[src/rtl/hazard_controller_if.sv]
// Hazard controller handshake bundle: decode-stage hazard info and memory/branch status toward the
// controller, pipeline-register enables, flushes and ALU forwarding selects back to the datapath.
interface hazard_controller_if #(
    parameter int unsigned REG_W = 5
);
    logic             id_valid;
    logic [REG_W-1:0] id_rs;
    logic [REG_W-1:0] id_rt;
    logic             id_uses_rt;
    logic [REG_W-1:0] id_wr_reg;
    logic             id_regwrite;
    logic             id_memread;
    logic             id_memwrite;
    logic             ex_branch_taken;
    logic             mem_ack;

    logic             pc_en;
    logic             ifid_en;
    logic             ifid_flush;
    logic             idex_en;
    logic             idex_flush;
    logic             exmem_en;
    logic             memwb_en;
    logic [1:0]       fwd_a;
    logic [1:0]       fwd_b;
    logic             mem_req;
    logic             mem_err;

    // Datapath side: presents decode info and memory/branch status, consumes controls.
    modport master (
        output id_valid, id_rs, id_rt, id_uses_rt, id_wr_reg, id_regwrite, id_memread, id_memwrite,
        output ex_branch_taken, mem_ack,
        input  pc_en, ifid_en, ifid_flush, idex_en, idex_flush, exmem_en, memwb_en,
        input  fwd_a, fwd_b, mem_req, mem_err
    );

    // Controller side.
    modport slave (
        input  id_valid, id_rs, id_rt, id_uses_rt, id_wr_reg, id_regwrite, id_memread, id_memwrite,
        input  ex_branch_taken, mem_ack,
        output pc_en, ifid_en, ifid_flush, idex_en, idex_flush, exmem_en, memwb_en,
        output fwd_a, fwd_b, mem_req, mem_err
    );
endinterface

[src/rtl/hazard_controller.sv]
// 5-stage pipeline hazard controller: shadow EX/MEM/WB tracking, memory-wait stall, branch flush,
// load-use stall and ALU forwarding. Define HAZARD_FORWARDING_EN to enable forwarding; otherwise RAW stalls.
module hazard_controller #(
    parameter int unsigned REG_W       = 5,
    parameter int unsigned MEM_TIMEOUT = 15
) (
    input logic                clk,
    input logic                rst,
    hazard_controller_if.slave hif
);
    localparam int unsigned CNT_W = 8;

    typedef struct packed {
        logic             valid;
        logic [REG_W-1:0] rs;
        logic [REG_W-1:0] rt;
        logic [REG_W-1:0] rd;
        logic             regwrite;
        logic             memread;
        logic             memwrite;
    } shadow_t;

    typedef enum logic [0:0] {
        RUN      = 1'b0,
        MEM_WAIT = 1'b1
    } state_t;

    state_t           state_q, state_d;
    logic [CNT_W-1:0] cnt_q, cnt_d;
    logic             err_q, err_d;
    shadow_t          ex_q, mem_q, wb_q;
    shadow_t          id_c;

    logic       pc_en_c, ifid_en_c, ifid_flush_c, idex_en_c, idex_flush_c, exmem_en_c, memwb_en_c;
    logic       mem_req_c, mem_op_c, mem_stall_c, load_use_c, data_stall_c;
    logic [1:0] fwd_a_c, fwd_b_c;
    logic       unused_shadow;

    // True when stage s holds a real destination that the decode instruction reads.
    function automatic logic reads_dest(input shadow_t s, input logic [REG_W-1:0] rs,
                                        input logic [REG_W-1:0] rt, input logic uses_rt);
        return s.valid && (s.rd != '0) && ((s.rd == rs) || (uses_rt && (s.rd == rt)));
    endfunction

    always_comb begin
        id_c          = '0;
        id_c.valid    = hif.id_valid;
        id_c.rs       = hif.id_rs;
        id_c.rt       = hif.id_rt;
        id_c.rd       = hif.id_wr_reg;
        id_c.regwrite = hif.id_regwrite;
        id_c.memread  = hif.id_memread;
        id_c.memwrite = hif.id_memwrite;
    end

    assign mem_op_c   = mem_q.valid && (mem_q.memread || mem_q.memwrite);
    assign load_use_c = hif.id_valid && ex_q.memread
                        && reads_dest(ex_q, hif.id_rs, hif.id_rt, hif.id_uses_rt);

`ifdef HAZARD_FORWARDING_EN
    // EX/MEM result wins over MEM/WB; a bubble in EX never forwards.
    function automatic logic [1:0] fwd_sel(input shadow_t e, input shadow_t m, input shadow_t w,
                                           input logic [REG_W-1:0] src);
        logic [1:0] sel;
        sel = 2'b00;
        if (e.valid) begin
            if (m.valid && m.regwrite && (m.rd != '0) && (m.rd == src)) begin
                sel = 2'b10;
            end else if (w.valid && w.regwrite && (w.rd != '0) && (w.rd == src)) begin
                sel = 2'b01;
            end
        end
        return sel;
    endfunction

    assign fwd_a_c      = rst ? fwd_sel(ex_q, mem_q, wb_q, ex_q.rs) : 2'b00;
    assign fwd_b_c      = rst ? fwd_sel(ex_q, mem_q, wb_q, ex_q.rt) : 2'b00;
    assign data_stall_c = load_use_c;
`else
    logic raw_c;

    // Without forwarding, any in-flight writer of a decode source holds decode until it retires.
    assign raw_c = hif.id_valid
                   && ((ex_q.regwrite  && reads_dest(ex_q,  hif.id_rs, hif.id_rt, hif.id_uses_rt))
                    || (mem_q.regwrite && reads_dest(mem_q, hif.id_rs, hif.id_rt, hif.id_uses_rt))
                    || (wb_q.regwrite  && reads_dest(wb_q,  hif.id_rs, hif.id_rt, hif.id_uses_rt)));

    assign fwd_a_c      = 2'b00;
    assign fwd_b_c      = 2'b00;
    assign data_stall_c = load_use_c || raw_c;
`endif

    // Next state and control outputs; a memory stall overrides branch and data hazards.
    always_comb begin
        state_d      = state_q;
        cnt_d        = cnt_q;
        err_d        = err_q;
        mem_stall_c  = 1'b0;
        pc_en_c      = 1'b1;
        ifid_en_c    = 1'b1;
        ifid_flush_c = 1'b0;
        idex_en_c    = 1'b1;
        idex_flush_c = 1'b0;
        exmem_en_c   = 1'b1;
        memwb_en_c   = 1'b1;
        mem_req_c    = mem_op_c;

        case (state_q)
            RUN: begin
                if (mem_op_c && !hif.mem_ack) begin
                    mem_stall_c = 1'b1;
                    state_d     = MEM_WAIT;
                    cnt_d       = CNT_W'(1);
                end
            end
            MEM_WAIT: begin
                if (hif.mem_ack || (cnt_q == CNT_W'(MEM_TIMEOUT))) begin
                    state_d = RUN;
                    cnt_d   = '0;
                    if (!hif.mem_ack) begin
                        err_d = 1'b1;
                    end
                end else begin
                    mem_stall_c = 1'b1;
                    cnt_d       = cnt_q + CNT_W'(1);
                end
            end
            default: begin
                state_d = RUN;
                cnt_d   = '0;
            end
        endcase

        // The release cycle falls through to normal priority so a held branch or load-use is honoured.
        if (mem_stall_c) begin
            pc_en_c    = 1'b0;
            ifid_en_c  = 1'b0;
            idex_en_c  = 1'b0;
            exmem_en_c = 1'b0;
            memwb_en_c = 1'b0;
        end else if (hif.ex_branch_taken) begin
            ifid_flush_c = 1'b1;
            idex_flush_c = 1'b1;
        end else if (data_stall_c) begin
            pc_en_c      = 1'b0;
            ifid_en_c    = 1'b0;
            idex_flush_c = 1'b1;
        end

        if (!rst) begin
            pc_en_c      = 1'b0;
            ifid_en_c    = 1'b0;
            ifid_flush_c = 1'b1;
            idex_en_c    = 1'b0;
            idex_flush_c = 1'b1;
            exmem_en_c   = 1'b0;
            memwb_en_c   = 1'b0;
            mem_req_c    = 1'b0;
        end
    end

    // State register and shadow pipeline; shadows move in lockstep with EX/MEM.
    always_ff @(posedge clk) begin
        if (!rst) begin
            state_q <= RUN;
            cnt_q   <= '0;
            err_q   <= 1'b0;
            ex_q    <= '0;
            mem_q   <= '0;
            wb_q    <= '0;
        end else begin
            state_q <= state_d;
            cnt_q   <= cnt_d;
            err_q   <= err_d;
            if (exmem_en_c) begin
                wb_q  <= mem_q;
                mem_q <= ex_q;
                ex_q  <= (idex_en_c && !idex_flush_c) ? id_c : '0;
            end
        end
    end

    assign unused_shadow = ^{ex_q, mem_q, wb_q};

    assign hif.pc_en      = pc_en_c;
    assign hif.ifid_en    = ifid_en_c;
    assign hif.ifid_flush = ifid_flush_c;
    assign hif.idex_en    = idex_en_c;
    assign hif.idex_flush = idex_flush_c;
    assign hif.exmem_en   = exmem_en_c;
    assign hif.memwb_en   = memwb_en_c;
    assign hif.fwd_a      = fwd_a_c;
    assign hif.fwd_b      = fwd_b_c;
    assign hif.mem_req    = mem_req_c;
    assign hif.mem_err    = err_q;
endmodule

[src/flat_wrapper.sv]
// flat-port wrapper written by rule: the top's interface ports become plain ports
module hazard_controller_flat 
#(
    parameter int unsigned REG_W       = 5,
    parameter int unsigned MEM_TIMEOUT = 15
)
  (clk, rst, hif_id_valid, hif_id_rs, hif_id_rt, hif_id_uses_rt, hif_id_wr_reg, hif_id_regwrite, hif_id_memread, hif_id_memwrite, hif_ex_branch_taken, hif_mem_ack, hif_pc_en, hif_ifid_en, hif_ifid_flush, hif_idex_en, hif_idex_flush, hif_exmem_en, hif_memwb_en, hif_fwd_a, hif_fwd_b, hif_mem_req, hif_mem_err);
  hazard_controller_if #(.REG_W(REG_W)) hif_i ();
  input logic clk;
  input logic rst;
  input wire logic [$bits(hif_i.id_valid)-1:0] hif_id_valid;
  input wire logic [$bits(hif_i.id_rs)-1:0] hif_id_rs;
  input wire logic [$bits(hif_i.id_rt)-1:0] hif_id_rt;
  input wire logic [$bits(hif_i.id_uses_rt)-1:0] hif_id_uses_rt;
  input wire logic [$bits(hif_i.id_wr_reg)-1:0] hif_id_wr_reg;
  input wire logic [$bits(hif_i.id_regwrite)-1:0] hif_id_regwrite;
  input wire logic [$bits(hif_i.id_memread)-1:0] hif_id_memread;
  input wire logic [$bits(hif_i.id_memwrite)-1:0] hif_id_memwrite;
  input wire logic [$bits(hif_i.ex_branch_taken)-1:0] hif_ex_branch_taken;
  input wire logic [$bits(hif_i.mem_ack)-1:0] hif_mem_ack;
  output wire logic [$bits(hif_i.pc_en)-1:0] hif_pc_en;
  output wire logic [$bits(hif_i.ifid_en)-1:0] hif_ifid_en;
  output wire logic [$bits(hif_i.ifid_flush)-1:0] hif_ifid_flush;
  output wire logic [$bits(hif_i.idex_en)-1:0] hif_idex_en;
  output wire logic [$bits(hif_i.idex_flush)-1:0] hif_idex_flush;
  output wire logic [$bits(hif_i.exmem_en)-1:0] hif_exmem_en;
  output wire logic [$bits(hif_i.memwb_en)-1:0] hif_memwb_en;
  output wire logic [$bits(hif_i.fwd_a)-1:0] hif_fwd_a;
  output wire logic [$bits(hif_i.fwd_b)-1:0] hif_fwd_b;
  output wire logic [$bits(hif_i.mem_req)-1:0] hif_mem_req;
  output wire logic [$bits(hif_i.mem_err)-1:0] hif_mem_err;
  assign hif_i.id_valid = hif_id_valid;
  assign hif_i.id_rs = hif_id_rs;
  assign hif_i.id_rt = hif_id_rt;
  assign hif_i.id_uses_rt = hif_id_uses_rt;
  assign hif_i.id_wr_reg = hif_id_wr_reg;
  assign hif_i.id_regwrite = hif_id_regwrite;
  assign hif_i.id_memread = hif_id_memread;
  assign hif_i.id_memwrite = hif_id_memwrite;
  assign hif_i.ex_branch_taken = hif_ex_branch_taken;
  assign hif_i.mem_ack = hif_mem_ack;
  assign hif_pc_en = hif_i.pc_en;
  assign hif_ifid_en = hif_i.ifid_en;
  assign hif_ifid_flush = hif_i.ifid_flush;
  assign hif_idex_en = hif_i.idex_en;
  assign hif_idex_flush = hif_i.idex_flush;
  assign hif_exmem_en = hif_i.exmem_en;
  assign hif_memwb_en = hif_i.memwb_en;
  assign hif_fwd_a = hif_i.fwd_a;
  assign hif_fwd_b = hif_i.fwd_b;
  assign hif_mem_req = hif_i.mem_req;
  assign hif_mem_err = hif_i.mem_err;
  hazard_controller #(.REG_W(REG_W), .MEM_TIMEOUT(MEM_TIMEOUT)) u_core (.clk(clk), .rst(rst), .hif(hif_i));
endmodule
[config.mk]
export PLATFORM = ihp-sg13g2
export DESIGN_NAME = hazard_controller_flat
export DESIGN_NICKNAME = d
export VERILOG_FILES = /design/src/rtl/hazard_controller_if.sv /design/src/rtl/hazard_controller.sv /design/src/flat_wrapper.sv
export SDC_FILE = /design/constraint.sdc
export NUM_CORES = 1
export LEC_CHECK = 0
export ABC_AREA = 1
export BUFFER_PORTS_ARGS = -buffer_cell sg13g2_buf_2
export CORE_MARGIN = 18
export CORE_UTILIZATION = 43
export CTS_BUF_LIST = sg13g2_buf_4 sg13g2_buf_8
export DETAILED_ROUTE_END_ITERATION = 7
export PLACE_DENSITY = 0.65
export SYNTH_ARGS = -nofsm -noshare
export SYNTH_HDL_FRONTEND = slang
export SYNTH_SLANG_ARGS = --single-unit
[constraint.sdc]
create_clock -name clk -period 2.2 [get_ports clk]
set_input_delay 0.11 -clock clk [delete_from_list [all_inputs] [get_ports clk]]
set_output_delay 0.11 -clock clk [all_outputs]
set_load 0.01 [all_outputs]
==> metrics, run 1 <==
status completed; critical path data required time between 2000 and 2500 ps; Clk Latency, worst-skew pair around 230 ps; CTS Buffer Depth 2; CTS Hold Bufs 0; Mapped Area roughly 3700 um^2; Max Freq between 600 and 700 MHz; Final ANT Viol Nets 0; DRC viols 0; Fin Setup TNS 0 ps; kind of critical path register to output port; Synth Warn # 1; Worst Setup End Kind output port; Tcrit/Tclk final 0.737; #FFs+latches synth 35; Row Count 24; antenna cells 0; iteration count of the initial detailed-routing pass 4; leading cell type in the layout, fill and taps excluded nand2_1; Pwr Density around 290 nW/um^2; hold endpoint u_core.ex_q[0]; GP Congestion roughly 0.56; Seq/Total Area, Yosys 0.461; Initial DRC Count between 60 and 70; fin area roughly 4300 um^2; Slew headroom 0.922; Die W between 100 and 150 um; Setup Skew between 3 and 4 ps; distinct cell type count after synthesis 26; vias in the first global route around 1,900; Critical R2R Capture u_core.wb_q[2]; CTS tree done; Initial Util 0.443; clk sinks 35; gr usage total 0.0602; Well Taps 0; fill count 517; max-fanout violation count 0; syn avg cell area approximately 14 um^2; minimum clock period roughly 1600 ps; Root Driver buf_4; Final Max Tran Viols 0; Critical Path Start Type register; worst min-delay path startpoint hif_id_memwrite; Worst Tran Pin Value 194 ps; Vias around 1,700; die area around 17,000 um^2; post-layout util 0.516; most frequent cells in the layout 62 x nand2_1, 35 x dfrbpq_1, 35 x tiehi; CTS clk-pin slew, worst paths approximately 40 ps; Static Leakage 268 nW; DP HPWL 5230 um; layout cell share with drive strength beyond 1 0.143; largest net degree at the start of global routing 9; Post-Place Cell Area around 4200 um^2; clock buffer count from CTS 9; flop2flop setup slack between 800 and 900 ps; Final Hold Violating Endpoints 0; initial antenna violation count 0; RSZ-0062 raised after global routing no; io pins 37; Hold WC Path Type input port to register; via/cell ratio 5.05; Reg area 1710 um^2; total of max-cap violations 0; WL per Instance between 15 and 20 um; largest fanout on the critical path 8; worst ir drop on vdd 2.23 mV; synthesized instance count 259; WHS Path Cells 3; worst r2r src u_core.mem_q[18]; Die Ht roughly 130 um; reg2reg path depth 9; Core Box Area 8400 um^2; total grt overflow 0; IO Port Bufs 32; final wirelength 6570 um; post_cts resized 0; H-tree depth 3; global-route wire length before repair 10,700 um; # setup viols final 0; area grow syn2layout 16.5%; Post-CTS Setup Inserts 0; footprint of the multi-input gates approximately 1700 um^2; Nets approximately 360; CP arrival around 1500 ps
worst max path at each step:
stage	from	endpoint	slack, ps	depth (start not counted)
after floorplan	u_core.cnt_q[0]	hif_pc_en	960	9
after CTS	u_core.cnt_q[0]	hif_pc_en	570	9
after global placement	u_core.mem_q[18]	hif_idex_flush	880	10
final	u_core.cnt_q[0]	hif_pc_en	580	9
after global routing	u_core.cnt_q[0]	hif_ifid_en	390	9
after detailed placement	u_core.cnt_q[0]	hif_pc_en	840	9
kinds of logic (layout without fill, tap and decap cells):
group,Yosys count,in the layout,share of synthesized area
DFF,35,35,0.461
and+or+nand+nor,127,127,0.278
AOI/OAI and AO/OA,28,28,0.0707
other,2,39,0.00390
buffers and inverters,40,80,0.0810
xor gates and xnor gates,27,27,0.105
state kept, by name, indices dropped and copies added, names as in the netlist:
| signal | count |
|---|---|
| u_core.ex_q | 9 |
| u_core.mem_q | 9 |
| u_core.cnt_q | 8 |
| u_core.wb_q | 7 |
| u_core.hif.mem_err | 1 |
| u_core.state_q | 1 |
metal layers:
layer	wire length [um]	vias up	GRT usage
Metal2	3300	729	0.137
Metal5	0	-	0
Metal4	44	0	0
Metal1	-	950	-
Metal3	3220	19	0.107
stage by stage:
| stage | hold WS (ps) | total power (W) | worst slack (ps) | cells |
|---|---|---|---|---|
| after floorplan | 213 | 0.000935 | 963 | 296 |
| after global placement | 283 | 0.000963 | 877 | 322 |
| after detailed placement | 284 | 0.000963 | 841 | 322 |
| after CTS | 35.5 | 0.00128 | 571 | 336 |
| after global routing | 28.5 | 0.00132 | 393 | 336 |
| final | 45.6 | 0.00127 | 578 | 336 |
critical path, cell delays in order (launching register included):
cell      delay, ps
dfrbpq_1        210
nand3_1         120
nor2b_2          80
nand3b_1        130
nand2_2          60
nand2_2          70
nor2_2          140
buf_1           200
nor2b_1         160
buf_2           110
power by group:
group           total, W  switching, W  internal [W]
logic          0.0000796     0.0000452     0.0000343
registers       0.000875    0.00000570      0.000869
clock network   0.000313      0.000156      0.000156
final cells by class:
type,instances,area share
clock buffers,9,0.0301
clock inverters,5,0.00628
inverters,26,0.0326
multi-input cells,182,0.390
flip-flops and latches,35,0.396
tie cells,39,0.0653
repair buffers,40,0.0804
synth_stat cells, drive strengths merged:
library cell	count	share of area
o21ai	21	0.051
and2	2	0.0049
a21oi	6	0.016
nor2b	5	0.013
nand2b	4	0.0098
tiehi	1	0.0020
nand2	66	0.13
dfrbpq	35	0.46
nand3b	1	0.0034
a21o	1	0.0034
inv	26	0.038
tielo	1	0.0020
nand4	9	0.026
buf	14	0.043
xor2	9	0.035
nand3	5	0.012
nor3	13	0.032
nor2	22	0.044
xnor2	18	0.070
(Power assumes the default switching activity.)
==> run 2: changes to the inputs <==
Clock period 2.2 ns to 1.7 ns, I/O delays scaled along.
==> run 2 against run 1 <==
- sequential cell count unchanged
- sequential share of layout area decreased by 0.21 points
- critical path depth increased by 1
- via count increased by 1.0%
- non-clock buffer count increased by 2
- worst hold slack got worse by 20 ps
- largest power group unchanged
- cell count increased by 0.60%
- routed wire length increased by 2.3%
- first-iteration DRC count increased by 21%
==> metrics, run 2 (synthesis results as in run 1) <==
Row Count 24 (unchanged); clk sinks 35 (unchanged); Post-Place Cell Area 4180 um^2 (about the same); Tcrit/Tclk final 0.900; Die W 129 um (unchanged); Fin Setup TNS 0 ps (unchanged); Initial Util 0.443 (unchanged); Final Max Tran Viols 0 (unchanged); critical path data required time 1620 ps (-470 ps); CP arrival 1450 ps (-60 ps); leading cell type in the layout, fill and taps excluded nand2_1; WL per Instance 19.9 um (+1.7%); Max Freq between 600 and 700 MHz; initial antenna violation count 0 (unchanged); fin area 4360 um^2 (+0.54%); Reg area 1710 um^2 (unchanged); iteration count of the initial detailed-routing pass 4 (unchanged); gr usage total 0.0612 (+0.000940); most frequent cells in the layout 62 x nand2_1, 35 x dfrbpq_1, 35 x tiehi; total of max-cap violations 0 (unchanged); CP Buf/Inv Count 4 (+2); Core Box Area 8400 um^2 (unchanged); CP Cell Sequence inv_1, a21oi_2, nand2b_1, nand2b_1, nand2_2, nand2_2, inv_1, buf_1, a21oi_1, buf_2; footprint of the multi-input gates 1690 um^2 (unchanged); final wirelength 6720 um (+2.3%); clock buffer count from CTS 9 (unchanged); RSZ-0062 raised after global routing no; # setup viols final 0 (unchanged); Root Driver buf_4; flop2flop setup slack 350 ps (-510 ps); Hold WC Path Type input port to register; vias in the first global route 1,802 (-3.7%); via/cell ratio 5.07 (+0.40%); Vias 1,715 (+1.0%); Final ANT Viol Nets 0 (unchanged); Well Taps 0 (unchanged); max incr delay on CP 180 ps (-30 ps); area grow syn2layout 17.2%; fill count 523 (+1.2%); DRC viols 0 (unchanged); CTS Buffer Depth 2 (unchanged); io pins 37 (unchanged); antenna cells 0 (unchanged); Initial DRC Count 82 (+21%); total grt overflow 0 (unchanged); GP Congestion 0.567 (+1.8%); Setup Skew 5.12 ps (+1.62 ps); max-fanout violation count 0 (unchanged); minimum clock period roughly 1500 ps; IO Port Bufs 32 (unchanged); global-route wire length before repair 10,800 um (+0.67%); largest net degree at the start of global routing 9 (unchanged); DP HPWL 5390 um (+3.2%); H-tree depth 3 (unchanged); layout cell share with drive strength beyond 1 0.148 (+0.00507); Nets 359 (+0.56%); Regs by FF count u_core.ex_q x9, u_core.mem_q x9, u_core.cnt_q x8; Die Ht 129 um (unchanged); kind of critical path register to output port; Worst Tran Pin Value 186 ps (-8.49 ps); die area 16,600 um^2 (unchanged); CTS clk-pin slew, worst paths 40 ps (about the same); Final Hold Violating Endpoints 0 (unchanged); Critical Path Start Type register; Pwr Density 377 nW/um^2 (+29%); Critical Path Slowest Stage Cell dfrbpq_1; Worst Setup End Kind output port; worst ir drop on vdd 2.46 mV (+10%); CTS tree done; Static Leakage 264 nW (-1.1%); Slew headroom 0.926 (+0.00339); largest fanout on the critical path 7 (-1); Clk Latency, worst-skew pair 230 ps (about the same); status completed; CP delay by family, top buffers and inverters
==> run 2: worst min-delay path, cell delays in order <==
cell and delay, ps:
buf_2 60, nand4_1 40, nand2_1 40
==> run 2: final timing paths <==
kind | endpoint | depth (start not counted) | start
setup / recovery | hif_idex_flush | 10 | u_core.mem_q[18]
hold / removal | u_core.ex_q[1] | 3 | hif_id_memread
setup reg to reg | u_core.wb_q[3] | 9 | u_core.mem_q[18]
hold reg to reg | u_core.wb_q[18] | 2 | u_core.mem_q[18]
==> run 2: stage by stage <==
step / worst slack, ps / hold slack, ps / cells / total power, W / utilization
floorplan: 488 / 188 / 296 / 0.00121 / -
global placement: 379 / 266 / 322 / 0.00125 / 0.497
detailed placement: 357 / 265 / 322 / 0.00125 / 0.497
CTS: 91.5 / 22.4 / 336 / 0.00165 / 0.516
global route: 8.27 / 2.10 / 338 / 0.00170 / 0.519
finish: 170 / 25.8 / 338 / 0.00164 / 0.519
==> run 2: area by class of cell <==
class | count | share of cell area
sequential | 35 | 0.393
tie | 39 | 0.0649
multi-input combinational | 182 | 0.388
clock inverter | 5 | 0.00624
clock buffer | 9 | 0.0300
timing repair buffer | 42 | 0.0853
inverter | 26 | 0.0325
==> run 2: where the power goes <==
group	switching (W)	internal [W]
logic	0.0000595	0.0000452
registers	0.00000752	0.00112
clock network	0.000203	0.000202
==> run 2: per-layer routing <==
| layer | vias to the layer above | routed length, um | track usage |
|---|---|---|---|
| Metal5 | - | 0 | 0 |
| Metal4 | 0 | 82 | 0 |
| Metal3 | 18 | 3190 | 0.0990 |
| Metal2 | 743 | 3450 | 0.152 |
| Metal1 | 954 | - | - |
==> run 2: timing repair <==
| action | CTS | global route |
|---|---|---|
| hold endpoints to repair | 0 | 0 |
| setup buffers | 0 | 2 |
| resized for setup | 0 | 2 |
| hold buffers | 0 | 0 |
| setup endpoints to repair | 0 | 2 |
